File: src/rtl/fetch_pc_unit.sv
// -----------------------------------------------------------------------------
// fetch_pc_unit
//
// Instruction-fetch stage sitting in front of decode. Owns the PC, issues
// word-aligned requests to instruction memory, and holds one fetched
// instruction (with its PC and PC+4) in an output register for decode.
// A taken branch/jump from execute redirects the PC, flushes the output
// register and discards any fetch that is still in flight.
//
// Handshakes: a transfer happens on a rising edge where valid && ready are both
// high. Once imem_req_valid is raised, it and imem_addr stay stable until
// accepted, unless a redirect arrives. Memory returns exactly one
// imem_resp_valid cycle per accepted request (no ready on the response side).
// inst_valid/inst_ready follow the same valid/ready rule toward decode.
//
// Ports:
//   clk, reset        clock, synchronous active-high reset
//   redirect_valid    execute has a resolved control transfer this cycle
//   branch            comparator result (taken = 1), qualified by redirect_valid
//   branch_target     redirect target address
//   imem_req_valid/imem_req_ready/imem_addr   fetch request channel
//   imem_resp_valid/imem_resp_data            fetch response channel
//   inst_valid/inst_ready/inst/inst_pc/inst_pc_plus4   output to decode
//   misaligned        one-cycle pulse: taken target had bits [1:0] != 0
//   dbg_state_o       current FSM state (0 = FETCH, 1 = WAIT)
// -----------------------------------------------------------------------------
module fetch_pc_unit #(
  parameter logic [31:0] RESET_PC = 32'h0000_0000
) (
  input  logic        clk,
  input  logic        reset,
  input  logic        redirect_valid,
  input  logic        branch,
  input  logic [31:0] branch_target,
  output logic        imem_req_valid,
  input  logic        imem_req_ready,
  output logic [31:0] imem_addr,
  input  logic        imem_resp_valid,
  input  logic [31:0] imem_resp_data,
  output logic        inst_valid,
  input  logic        inst_ready,
  output logic [31:0] inst,
  output logic [31:0] inst_pc,
  output logic [31:0] inst_pc_plus4,
  output logic        misaligned,
  output logic        dbg_state_o
);

  typedef enum logic {
    S_FETCH = 1'b0,
    S_WAIT  = 1'b1
  } state_e;

  state_e      state_q, state_d;
  logic [31:0] pc_q, pc_d;
  logic [31:0] req_pc_q, req_pc_d;
  logic        drop_q, drop_d;
  logic        inst_valid_q, inst_valid_d;
  logic [31:0] inst_q, inst_d;
  logic [31:0] inst_pc_q, inst_pc_d;
  logic [31:0] inst_pc_plus4_q, inst_pc_plus4_d;
  logic        misaligned_q, misaligned_d;

  logic        take;
  logic        out_free;
  logic        accept;

  // Request side. A taken redirect suppresses the request so the old PC never
  // reaches memory; that is why a redirect in FETCH needs no drop.
  always_comb begin
    take           = redirect_valid && branch;
    out_free       = !inst_valid_q || inst_ready;
    imem_req_valid = !reset && (state_q == S_FETCH) && out_free && !take;
    imem_addr      = pc_q;
    accept         = imem_req_valid && imem_req_ready;
  end

  always_comb begin
    state_d         = state_q;
    pc_d            = pc_q;
    req_pc_d        = req_pc_q;
    drop_d          = drop_q;
    inst_valid_d    = inst_valid_q;
    inst_d          = inst_q;
    inst_pc_d       = inst_pc_q;
    inst_pc_plus4_d = inst_pc_plus4_q;
    misaligned_d    = take && (branch_target[1:0] != 2'b00);

    // Consume first; a load later in this block overrides it (load wins).
    if (inst_ready) begin
      inst_valid_d = 1'b0;
    end

    if (take) begin
      pc_d         = {branch_target[31:2], 2'b00};
      inst_valid_d = 1'b0;
      if (state_q == S_WAIT) begin
        if (imem_resp_valid) begin
          // The outstanding response arrives now and is thrown away here,
          // so nothing is left in flight to drop.
          drop_d  = 1'b0;
          state_d = S_FETCH;
        end else begin
          drop_d  = 1'b1;
        end
      end
    end else begin
      unique case (state_q)
        S_FETCH: begin
          if (accept) begin
            req_pc_d = pc_q;
            state_d  = S_WAIT;
          end
        end
        S_WAIT: begin
          if (imem_resp_valid) begin
            state_d = S_FETCH;
            if (drop_q) begin
              drop_d = 1'b0;
            end else begin
              inst_d          = imem_resp_data;
              inst_pc_d       = req_pc_q;
              inst_pc_plus4_d = req_pc_q + 32'd4;
              inst_valid_d    = 1'b1;
              pc_d            = req_pc_q + 32'd4;
            end
          end
        end
        default: state_d = S_FETCH;
      endcase
    end
  end

  always_ff @(posedge clk) begin
    if (reset) begin
      state_q         <= S_FETCH;
      pc_q            <= RESET_PC;
      req_pc_q        <= RESET_PC;
      // A request still in flight across reset will answer later; mark it so
      // that answer is discarded.
      drop_q          <= (state_q == S_WAIT) || accept;
      inst_valid_q    <= 1'b0;
      inst_q          <= 32'h0;
      inst_pc_q       <= 32'h0;
      inst_pc_plus4_q <= 32'h0;
      misaligned_q    <= 1'b0;
    end else begin
      state_q         <= state_d;
      pc_q            <= pc_d;
      req_pc_q        <= req_pc_d;
      drop_q          <= drop_d;
      inst_valid_q    <= inst_valid_d;
      inst_q          <= inst_d;
      inst_pc_q       <= inst_pc_d;
      inst_pc_plus4_q <= inst_pc_plus4_d;
      misaligned_q    <= misaligned_d;
    end
  end

  assign inst_valid    = inst_valid_q;
  assign inst          = inst_q;
  assign inst_pc       = inst_pc_q;
  assign inst_pc_plus4 = inst_pc_plus4_q;
  assign misaligned    = misaligned_q;
  assign dbg_state_o   = state_q;

endmodule

File: config.mk
export PLATFORM = ihp-sg13g2
export DESIGN_NAME = fetch_pc_unit
export DESIGN_NICKNAME = d
export VERILOG_FILES = /design/src/rtl/fetch_pc_unit.sv
export SDC_FILE = /design/constraint.sdc
export NUM_CORES = 1
export LEC_CHECK = 0
export BUFFER_PORTS_ARGS = -buffer_cell sg13g2_buf_2
export CAP_MARGIN = 40
export CORE_UTILIZATION = 45
export DETAILED_ROUTE_END_ITERATION = 16
export PLACE_DENSITY = 0.7
export SETUP_SLACK_MARGIN = 0.1
export SYNTH_ARGS = -nofsm -noshare
export SYNTH_HDL_FRONTEND = slang
export SYNTH_SLANG_ARGS = --single-unit
export TNS_END_PERCENT = 50
File: constraint.sdc
create_clock -name clk -period 1.9 [get_ports clk]
set_clock_uncertainty 0.1 [all_clocks]
set_input_delay 0.475 -clock clk [delete_from_list [all_inputs] [get_ports clk]]
set_output_delay 0.475 -clock clk [all_outputs]
set_load 0.01 [all_outputs]
==> impl_metrics.csv, run 1 <==
group,metric,value,unit
outcome,status,"complete, but fails checks",
outcome,violations,"fanout limit",
power_and_ir_drop,pwr-share-comb,4.1,%
floorplanning,io_pins,203,
sta,setup_viol,0,
cts,hold_buffers,0,
finish,drive_above_1_share,21.6,%
hold_path,hold_path.class,"in -> reg",
sta,slew_headroom,83.9,%
sta,rsz0062_at_grt,"false",
global_route,grt_remaining_overflow,0,
power_and_ir_drop,sw_frac_of_total,15.8,%
global_route,grt_max_degree,17,
global_route,antenna_found_initial,0,
yosys,netlist_instances,829,
cts,cts_buffer_depth,3,
floorplanning,die_area,43700,µm²
yosys,yosys.area.top_type_share,58.2,%
setup_path,worstPathRequired,2.03,ns
setup_path,arrival,1.79,ns
detailed_routing,ant_nets,0,
floorplanning,core,29600,µm²
detailed_routing,drc,0,
sta,hold_violations,0,
cts,root_buffer,"buf_8",
cts,cts_sinks,162,
flow_run,cap_violations,0,
yosys,synth_area_leaders,"dfrbpq_1 (58%), nand2_1 (13%), a21oi_1 (8.6%)",
detailed_routing,drtIter0Drc,306,
setup_path,worst-path-max-fanout,8,
cts,postCtsSetupRepairBufs,0,
placed_design,gp_congestion,0.563,
cts,clock_latency,0.37,ns
cts,cts_made_buffers,49,
finish,finalNetCount,1336,
sta,worstMarginPinSlew,0.404,ns
detailed_routing,wl_metal2,15.4,mm
floorplanning,initial_core_util,46.2,%
placed_design,dpl.hpwl,25.3,mm
detailed_routing,wl,31.6,mm
yosys,synth.distinct_cells,26,
floorplanning,die_width,209,µm
floorplanning,rows,45,
setup_path,criticalPathCategory,"reg -> reg",
finish,n_antenna_cell,0,
sta,max_freq,604,MHz
power_and_ir_drop,internal-power,7.35,mW
detailed_routing,wl_metal4,521,µm
yosys,syn_avg_cell_area,16.5,µm²
detailed_routing,dr.pass1.iters,4,
power_and_ir_drop,pwr-share-seq,54.4,%
finish,area_growth,34.9,%
power_and_ir_drop,vdd.ir_drop.worst,10900,µV
cts,post_cts_resized,0,
yosys,yosysMostFrequentCell,"nand2_1",
sta,fin_crit,1.66,ns
floorplanning,die_y,209,µm
yosys,synth_top_area_cell,"dfrbpq_1",
detailed_routing,via_per_inst,5.28,
yosys,yosys_register_bits,162,
yosys,synth_flop_cell,"dfrbpq_1",
power_and_ir_drop,p_clk_share,41.4,%
detailed_routing,wl_metal3,15.6,mm
sta,fin_crit_sh,87.2,%
cts,cts_tree,"built",
setup_path,r2r_slack,0.24,ns
yosys,ys_seq_area_share,58.2,%
power_and_ir_drop,leakage,799,nW
placed_design,dpl_cell_area,16900,µm²
sta,slew_viol_final,0,
yosys,synthTopCellsByCount,"nand2_1 (245), dfrbpq_1 (162), a21oi_1 (130), buf_1 (64), o21ai_1 (56)",
power_and_ir_drop,p_sw,1.38,mW
sta,fin_setup_tns,0,ns
global_route,groute.usage.overall,9.49,%
finish,postLayoutCellArea,18400,µm²
yosys,yosysWarnings,1,
power_and_ir_drop,p_per_area,474,nW/µm²
cts,clk_pin_slew,0.03,ns
floorplanning,n_tap_cell,0,
cts,htreeDepth,5,
yosys,syn_area,13600,µm²
global_route,grt_pass1_vias,6999,
detailed_routing,avgRoutedWirePerCell,25.0,µm
placed_design,io_buffers,202,
detailed_routing,dr_total_vias,6683,
setup_path,endpoint_kind,"flop",
global_route,grt_pass1_wl,47.9,mm
sta,drv_fanout,1,
setup_path,start_kind,"flop",
==> placed cells by master (no fill, tap or decap) <==
| cell | n |
|---|---|
| inv_1 | 9 |
| and2_1 | 10 |
| a21o_1 | 13 |
| nor4_2 | 2 |
| buf_2 | 210 |
| buf_16 | 16 |
| xnor2_1 | 5 |
| buf_8 | 37 |
| nand2_1 | 245 |
| nor3_1 | 12 |
| and3_1 | 1 |
| nand3b_1 | 2 |
| nor2b_1 | 2 |
| nand2b_1 | 3 |
| a21oi_1 | 130 |
| nand4_1 | 9 |
| or2_1 | 2 |
| buf_4 | 7 |
| o21ai_1 | 56 |
| nand2_2 | 1 |
| a22oi_1 | 4 |
| nor2_1 | 34 |
| nor4_1 | 6 |
| buf_1 | 74 |
| nand3_1 | 27 |
| dfrbpq_1 | 162 |
| xor2_1 | 24 |
| tiehi | 162 |
==> path summary, 6_finish.rpt <==
kind	from	end	cells past startpoint
setup reg to reg	req_pc_q[12]$_SDFFE_PP0P_	imem_addr[21]$_SDFFE_PP0P_	5
hold / removal	imem_resp_data[17]	inst[17]$_SDFFE_PP0P_	3
setup / recovery	req_pc_q[12]$_SDFFE_PP0P_	imem_addr[21]$_SDFFE_PP0P_	5
hold reg to reg	inst[27]$_SDFFE_PP0P_	inst[27]$_SDFFE_PP0P_	2
==> layout make-up <==
cell class	count	area (µm²)
clock buffer	49	1500
clock inverter	2	10.9
fill	1576	11100
inverter	7	38.1
multi-input combinational	588	5110
sequential	162	7940
tie	162	1180
timing repair buffer	295	2640
==> power groups by stage <==
stage	registers [mW]	clock network (mW)	logic, mW
3_3_place_gp	4.79	0	0.352
4_1_cts	4.75	3.66	0.356
6_report	4.75	3.62	0.361
3_5_place_dp	4.79	0	0.354
5_1_grt	4.76	3.82	0.400
2_1_floorplan	4.79	0	0.173
==> logic make-up (layout without fill, tap and decap cells) <==
kind of cell / count (synthesis) / in the layout / share of synthesized area [%]
AO/OA/AOI/OAI: 203 / 203 / 13.9
XOR/XNOR: 29 / 29 / 3.09
buffers and inverters: 78 / 353 / 4.36
flip-flops: 162 / 162 / 58.2
other: 1 / 162 / 0.0532
AND/OR/NAND/NOR: 356 / 356 / 20.4
==> through the flow <==
step	setup WS (ns)	power (mW)	hold WS, ns	cells	util (%)
6_report	0.244	8.73	0.173	1265	62.3
5_1_grt	0.102	8.97	0.133	1265	62.3
4_1_cts	0.225	8.77	0.149	1265	62.3
3_5_place_dp	0.162	5.15	0.189	1214	57.2
3_3_place_gp	0.177	5.14	0.185	1214	57.2
2_1_floorplan	0.274	4.96	0.183	990	-
==> state kept, by name, summed over array words and instances (netlist names) <==
name	cells
dbg_state_o	1
drop_q	1
imem_addr	32
inst	32
inst_pc	32
inst_pc_plus4	30
inst_valid	1
misaligned	1
req_pc_q	32
==> critical path, cell delays in order, from the launching register on <==
cell	delay (ns)
dfrbpq_1	0.24
nand4_1	0.25
nor4_2	0.42
nand4_1	0.21
xor2_1	0.18
o21ai_1	0.13
==> metal layers <==
metal   track usage [%]  up-vias  share of wire, %
Metal1                -     3591                 -
Metal4                0        0               1.7
Metal5                0        -                 0
Metal2             21.6     3020                49
Metal3             16.8       72                49
Power figures use the tool's default switching activity.
==> run 2: changes to the inputs <==
- PLACE_DENSITY: 0.7 -> 0.73
- clock period: 1.9 -> 1.46 ns (I/O delays scaled with it)
==> run 2 against run 1 <==
The run still ends with fanout limit unresolved. Register-to-register slack got worse by 0.19 ns. Largest cell class unchanged. Non-clock buffer count rose by 73. Critical endpoint is now imem_addr[31]$_SDFFE_PP0P_. Maximum frequency rose by 18%. Combinational power rose by 43%. Critical path type unchanged.
==> impl_metrics.csv, run 2 (synthesis gave the netlist of run 1 again) <==
group,metric,value,unit
sta,max_freq,710,MHz
hold_path,whs_path_depth,3,
cts,cts_made_buffers,49,
global_route,grt_max_degree,17,
power_and_ir_drop,vdd.ir_drop.worst,9310,µV
cts,clk_pin_slew,0.03,ns
finish,drive_above_1_share,24.4,%
finish,mostFrequentLayoutCells,"nand2_1 (244), buf_2 (235), tiehi (162)",
hold_path,whs_endpoint,"imem_addr[16]$_SDFFE_PP0P_",
sta,fin_setup_tns,0,ns
global_route,groute.usage.overall,10.1,%
finish,finalNetCount,1409,
detailed_routing,via_per_inst,5.23,
setup_path,r2r-start,"req_pc_q[5]$_SDFFE_PP0P_",
floorplanning,rows,45,
detailed_routing,dr_total_vias,7000,
sta,drv_fanout,1,
setup_path,start_kind,"flop",
sta,slew_headroom,91.4,%
finish,final-seq-area,7950,µm²
finish,n_antenna_cell,0,
sta,worstMarginPinSlew,0.216,ns
power_and_ir_drop,leakage,761,nW
global_route,grt_pass1_vias,7341,
setup_path,endpoint_kind,"flop",
setup_path,arrival,1.54,ns
finish,nFillCells,1546,
finish,multi_input_area,5210,µm²
cts,cts_buffer_depth,3,
sta,fin_crit_sh,96.5,%
hold_path,worstHoldStart,"branch_target[16]",
placed_design,io_buffers,202,
finish,final_cells,1338,
detailed_routing,dr.pass1.iters,4,
cts,cts_sinks,162,
floorplanning,initial_core_util,46.2,%
detailed_routing,avgRoutedWirePerCell,25.1,µm
cts,cts_tree,"built",
floorplanning,die_area,43700,µm²
setup_path,r2r_end,"imem_addr[31]$_SDFFE_PP0P_",
hold_path,hold_path.class,"in -> reg",
finish,area_growth,40.6,%
flow_run,cap_violations,0,
floorplanning,core,29600,µm²
placed_design,dpl.hpwl,26.4,mm
detailed_routing,drtIter0Drc,353,
global_route,antenna_found_initial,0,
floorplanning,n_tap_cell,0,
outcome,violations,"fanout limit",
sta,hold_violations,0,
detailed_routing,ant_nets,0,
global_route,grt_pass1_wl,51.0,mm
setup_path,worstPathRequired,1.59,ns
cts,root_buffer,"buf_8",
cts,htreeDepth,5,
cts,clock_latency,0.37,ns
global_route,grt_remaining_overflow,0,
setup_path,worst-path-max-fanout,8,
sta,rsz0062_at_grt,"true",
setup_path,criticalPathCategory,"reg -> reg",
outcome,status,"complete, but fails checks",
floorplanning,die_y,209,µm
floorplanning,die_width,209,µm
placed_design,dp_cells,1263,
power_and_ir_drop,p_per_area,595,nW/µm²
detailed_routing,wl,33.6,mm
setup_path,reg2reg_depth,8,
detailed_routing,drc,0,
sta,setup_viol,0,
floorplanning,io_pins,203,
finish,layout_commonest_cell,"nand2_1",
placed_design,gp_congestion,0.557,
sta,slew_viol_final,0,
setup_path,r2r_slack,0.05,ns
sta,fin_crit,1.41,ns
cts,hold_buffers,0,
==> run 2: report_power, final <==
group | switching [mW] | internal [mW] | total [mW]
logic | 0.308 | 0.208 | 0.516
clock network | 1.46 | 3.25 | 4.71
registers | 0.0463 | 6.14 | 6.18
==> run 2: worst max-delay path by stage <==
stage / slack, ns / end / start / cells past startpoint
final: 0.05 / imem_addr[31]$_SDFFE_PP0P_ / req_pc_q[5]$_SDFFE_PP0P_ / 8
after global placement: -0.02 / imem_addr[19]$_SDFFE_PP0P_ / reset / 7
after global routing: -0.04 / inst_pc_plus4[19]$_SDFFE_PP0P_ / req_pc_q[2]$_SDFFE_PP0P_ / 8
after CTS: 0.07 / inst_pc_plus4[31]$_SDFFE_PP0P_ / req_pc_q[8]$_SDFFE_PP0P_ / 6
after floorplan: 0.1 / imem_addr[21]$_SDFFE_PP0P_ / req_pc_q[12]$_SDFFE_PP0P_ / 6
after detailed placement: -0.03 / imem_addr[20]$_SDFFE_PP0P_ / reset / 7
==> run 2: routing by layer <==
metal / global-route usage [%] / share of wire, % / up-vias / wire length [µm]
Metal5: 0 / 0 / - / 0
Metal4: 0.0803 / 2.9 / 0 / 985
Metal3: 16.8 / 47 / 117 / 15800
Metal2: 24.0 / 50 / 3141 / 16800
Metal1: - / - / 3742 / -
==> run 2: area by class of cell <==
type / count / share of cell area [%]
clock buffers: 49 / 7.84
inverters: 7 / 0.199
tie cells: 162 / 6.13
clock inverters: 2 / 0.0567
multi-input cells: 588 / 27.1
flip-flops and latches: 162 / 41.4
repair buffers: 368 / 17.2
==> run 2: critical path: stages, from the launching register on <==
cell and delay [ns]:
dfrbpq_1 0.19, nand4_1 0.13, buf_2 0.14, nor4_2 0.10
buf_4 0.15, nand4_1 0.12, xor2_1 0.13, buf_2 0.11
o21ai_1 0.10
==> run 2: metrics by stage <==
stage	setup WS, ns	instance area (µm²)	util (%)	power [mW]	hold slack, ns
after floorplan	0.0999	14800	-	6.46	0.180
after global placement	-0.0155	17300	58.7	6.72	0.185
after detailed placement	-0.0273	17300	58.7	6.72	0.190
after CTS	0.0656	19000	64.1	11.5	0.0441
after global routing	-0.0383	19200	64.9	11.7	0.0373
final	0.0512	19200	64.9	11.4	0.0664
==> run 2: timing repair <==
action	CTS	global route
setup endpoints to repair	15	71
pin swaps	9	27
resized for setup	9	19
setup buffers	9	15
==> run 3: changes to the inputs <==
--- a/constraint.sdc
+++ b/constraint.sdc
@@ -4,2 +4,2 @@
 set_output_delay 0.365 -clock clk [all_outputs]
-set_load 0.01 [all_outputs]
+set_load 0.005 [all_outputs]
==> run 3 against run 2 <==
The run still ends with fanout limit unresolved. Hold slack lost 0.0034 ns. Final cell count is 1.2% lower. Clock-buffer cell count is the same. Sequential power barely moved. Flip-flop and latch count is the same. Routed wire length fell by 2.2%. First-iteration DRC count decreased by 17%. Critical path depth down 2. Via count is 0.83% lower. Combinational power decreased by 3%. Utilization about the same. Critical path type unchanged. Critical endpoint unchanged. Largest cell class unchanged.
==> impl_metrics.csv, run 3 (synthesis gave the netlist of run 1 again) <==
group,metric,value,unit
floorplanning,die_area,43700,µm²
cts,cts_made_buffers,49,
detailed_routing,via_per_inst,5.25,
hold_path,worstHoldStart,"imem_resp_data[20]",
sta,worstMarginPinSlew,0.232,ns
setup_path,cpLargestDelayFamily,"simple AND/OR/NAND/NOR gates",
flow_run,cap_violations,0,
finish,finalNetCount,1393,
detailed_routing,wl_metal3,15.4,mm
detailed_routing,wl_metal4,683,µm
setup_path,path_cells,"nand4_1 -> nor4_2 -> buf_1 -> nand4_1 -> xor2_1 -> o21ai_1",
power_and_ir_drop,vdd.ir_drop.worst,17100,µV
setup_path,startpoint,"req_pc_q[19]$_SDFFE_PP0P_",
floorplanning,n_tap_cell,0,
sta,fin_crit,1.44,ns
global_route,grt_remaining_overflow,0,
global_route,grt_pass1_wl,49.8,mm
sta,drv_fanout,1,
finish,mostFrequentLayoutCells,"nand2_1 (243), buf_2 (227), tiehi (162)",
cts,clock_latency,0.38,ns
finish,drive_above_1_share,24.9,%
finish,area_growth,40.7,%
sta,rsz0062_at_grt,"true",
detailed_routing,wl_metal2,16.8,mm
global_route,groute.usage.overall,9.88,%
placed_design,gp_congestion,0.563,
detailed_routing,dr_total_vias,6942,
sta,slew_viol_final,0,
floorplanning,die_y,209,µm
cts,hold_buffers,0,
cts,cts_buffer_depth,3,
global_route,use_metal3,16.6,%
detailed_routing,dr.pass1.iters,4,
cts,root_buffer,"buf_8",
outcome,status,"complete, but fails checks",
placed_design,dpl.hpwl,26.2,mm
cts,cts_tree,"built",
hold_path,hold_path.class,"in -> reg",
global_route,grt_pass1_vias,7223,
floorplanning,die_width,209,µm
detailed_routing,wl,32.9,mm
setup_path,criticalPathCategory,"reg -> reg",
power_and_ir_drop,leakage,763,nW
sta,max_freq,693,MHz
global_route,grt_max_degree,17,
outcome,violations,"fanout limit",
detailed_routing,drc,0,
global_route,use_metal4,0.130,%
global_route,busiest_layer,"Metal2",
floorplanning,rows,45,
setup_path,worstPathRequired,1.60,ns
finish,nFillCells,1524,
power_and_ir_drop,p_per_area,593,nW/µm²
cts,cts_sinks,162,
finish,layout_commonest_cell,"nand2_1",
setup_path,r2r-start,"req_pc_q[19]$_SDFFE_PP0P_",
detailed_routing,avgRoutedWirePerCell,24.9,µm
sta,hold_violations,0,
setup_path,cpMostUsedCell,"nand4_1",
sta,setup_viol,0,
placed_design,dpl_cell_area,17400,µm²
setup_path,arrival,1.58,ns
global_route,antenna_found_initial,0,
detailed_routing,drtIter0Drc,292,
setup_path,crit_slowest_cell,"nand4_1",
cts,htreeDepth,5,
sta,slew_headroom,90.8,%
setup_path,worst-path-max-fanout,3,
setup_path,start_kind,"flop",
finish,final_cells,1322,
setup_path,critical_path_buf_inv_count,1,
floorplanning,core,29600,µm²
global_route,use_metal2,23.4,%
sta,fin_crit_sh,98.9,%
placed_design,io_buffers,202,
setup_path,slowest_delay,0.23,ns
detailed_routing,ant_nets,0,
finish,n_antenna_cell,0,
cts,clk_pin_slew,0.03,ns
floorplanning,initial_core_util,46.2,%
placed_design,dp_cells,1259,
finish,postLayoutCellArea,19200,µm²
setup_path,endpoint_kind,"flop",
floorplanning,io_pins,203,
-- run 3: power by group --
group | switching (mW) | internal, mW
clock | 1.46 | 3.25
combinational | 0.292 | 0.207
sequential | 0.0460 | 6.14
total | 1.80 | 9.60
-- run 3: worst register-to-register path, stage by stage (launching register included) --
cell and delay [ns]:
dfrbpq_1 0.18, nand4_1 0.23, nor4_2 0.18, buf_1 0.13, nand4_1 0.21, xor2_1 0.17, o21ai_1 0.11
-- run 3: layer usage --
metal	part of all wire (%)	vias up
Metal2	51	3129
Metal1	-	3707
Metal4	2.1	0
Metal3	47	106
Metal5	0	-
-- run 3: cell type report --
cell class                      instances  area, µm²  share of cell area [%]
Sequential cell                       162       7940                    41.4
Multi-Input combinational cell        588       5240                    27.3
Clock buffer                           49       1500                    7.83
Clock inverter                          2       10.9                  0.0567
Timing Repair Buffer                  352       3290                    17.1
Inverter                                7       38.1                   0.198
Tie cell                              162       1180                    6.12
-- run 3: path summary, 6_finish.rpt --
path / slack, ns / cells past startpoint / to
worst max-delay path: 0.02 / 6 / imem_addr[31]$_SDFFE_PP0P_
worst min-delay path: 0.06 / 3 / inst[20]$_SDFFE_PP0P_
worst max register to register: 0.02 / 6 / imem_addr[31]$_SDFFE_PP0P_
worst min register to register: 0.19 / 2 / inst[25]$_SDFFE_PP0P_
-- run 3: metrics by stage --
| stage | setup slack (ns) | utilization [%] | hold slack [ns] | power [mW] | setup TNS (ns) |
|---|---|---|---|---|---|
| finish | 0.0162 | 65.0 | 0.0630 | 11.4 | 0 |
| global route | -0.0618 | 65.0 | 0.0292 | 11.7 | -0.324 |
| CTS | 0.000184 | 64.3 | 0.0226 | 11.4 | 0 |
| detailed placement | -0.0115 | 59.0 | 0.189 | 6.71 | -0.0159 |
| global placement | 0.00789 | 59.0 | 0.184 | 6.71 | 0 |
| floorplan | 0.0999 | - | 0.183 | 6.45 | 0 |
-- run 3: repair_timing --
item,4_1_cts,5_1_grt
setup buffers,5,7
endpoints found under the setup margin,28,78
pin swaps,13,19
resized for setup,4,23
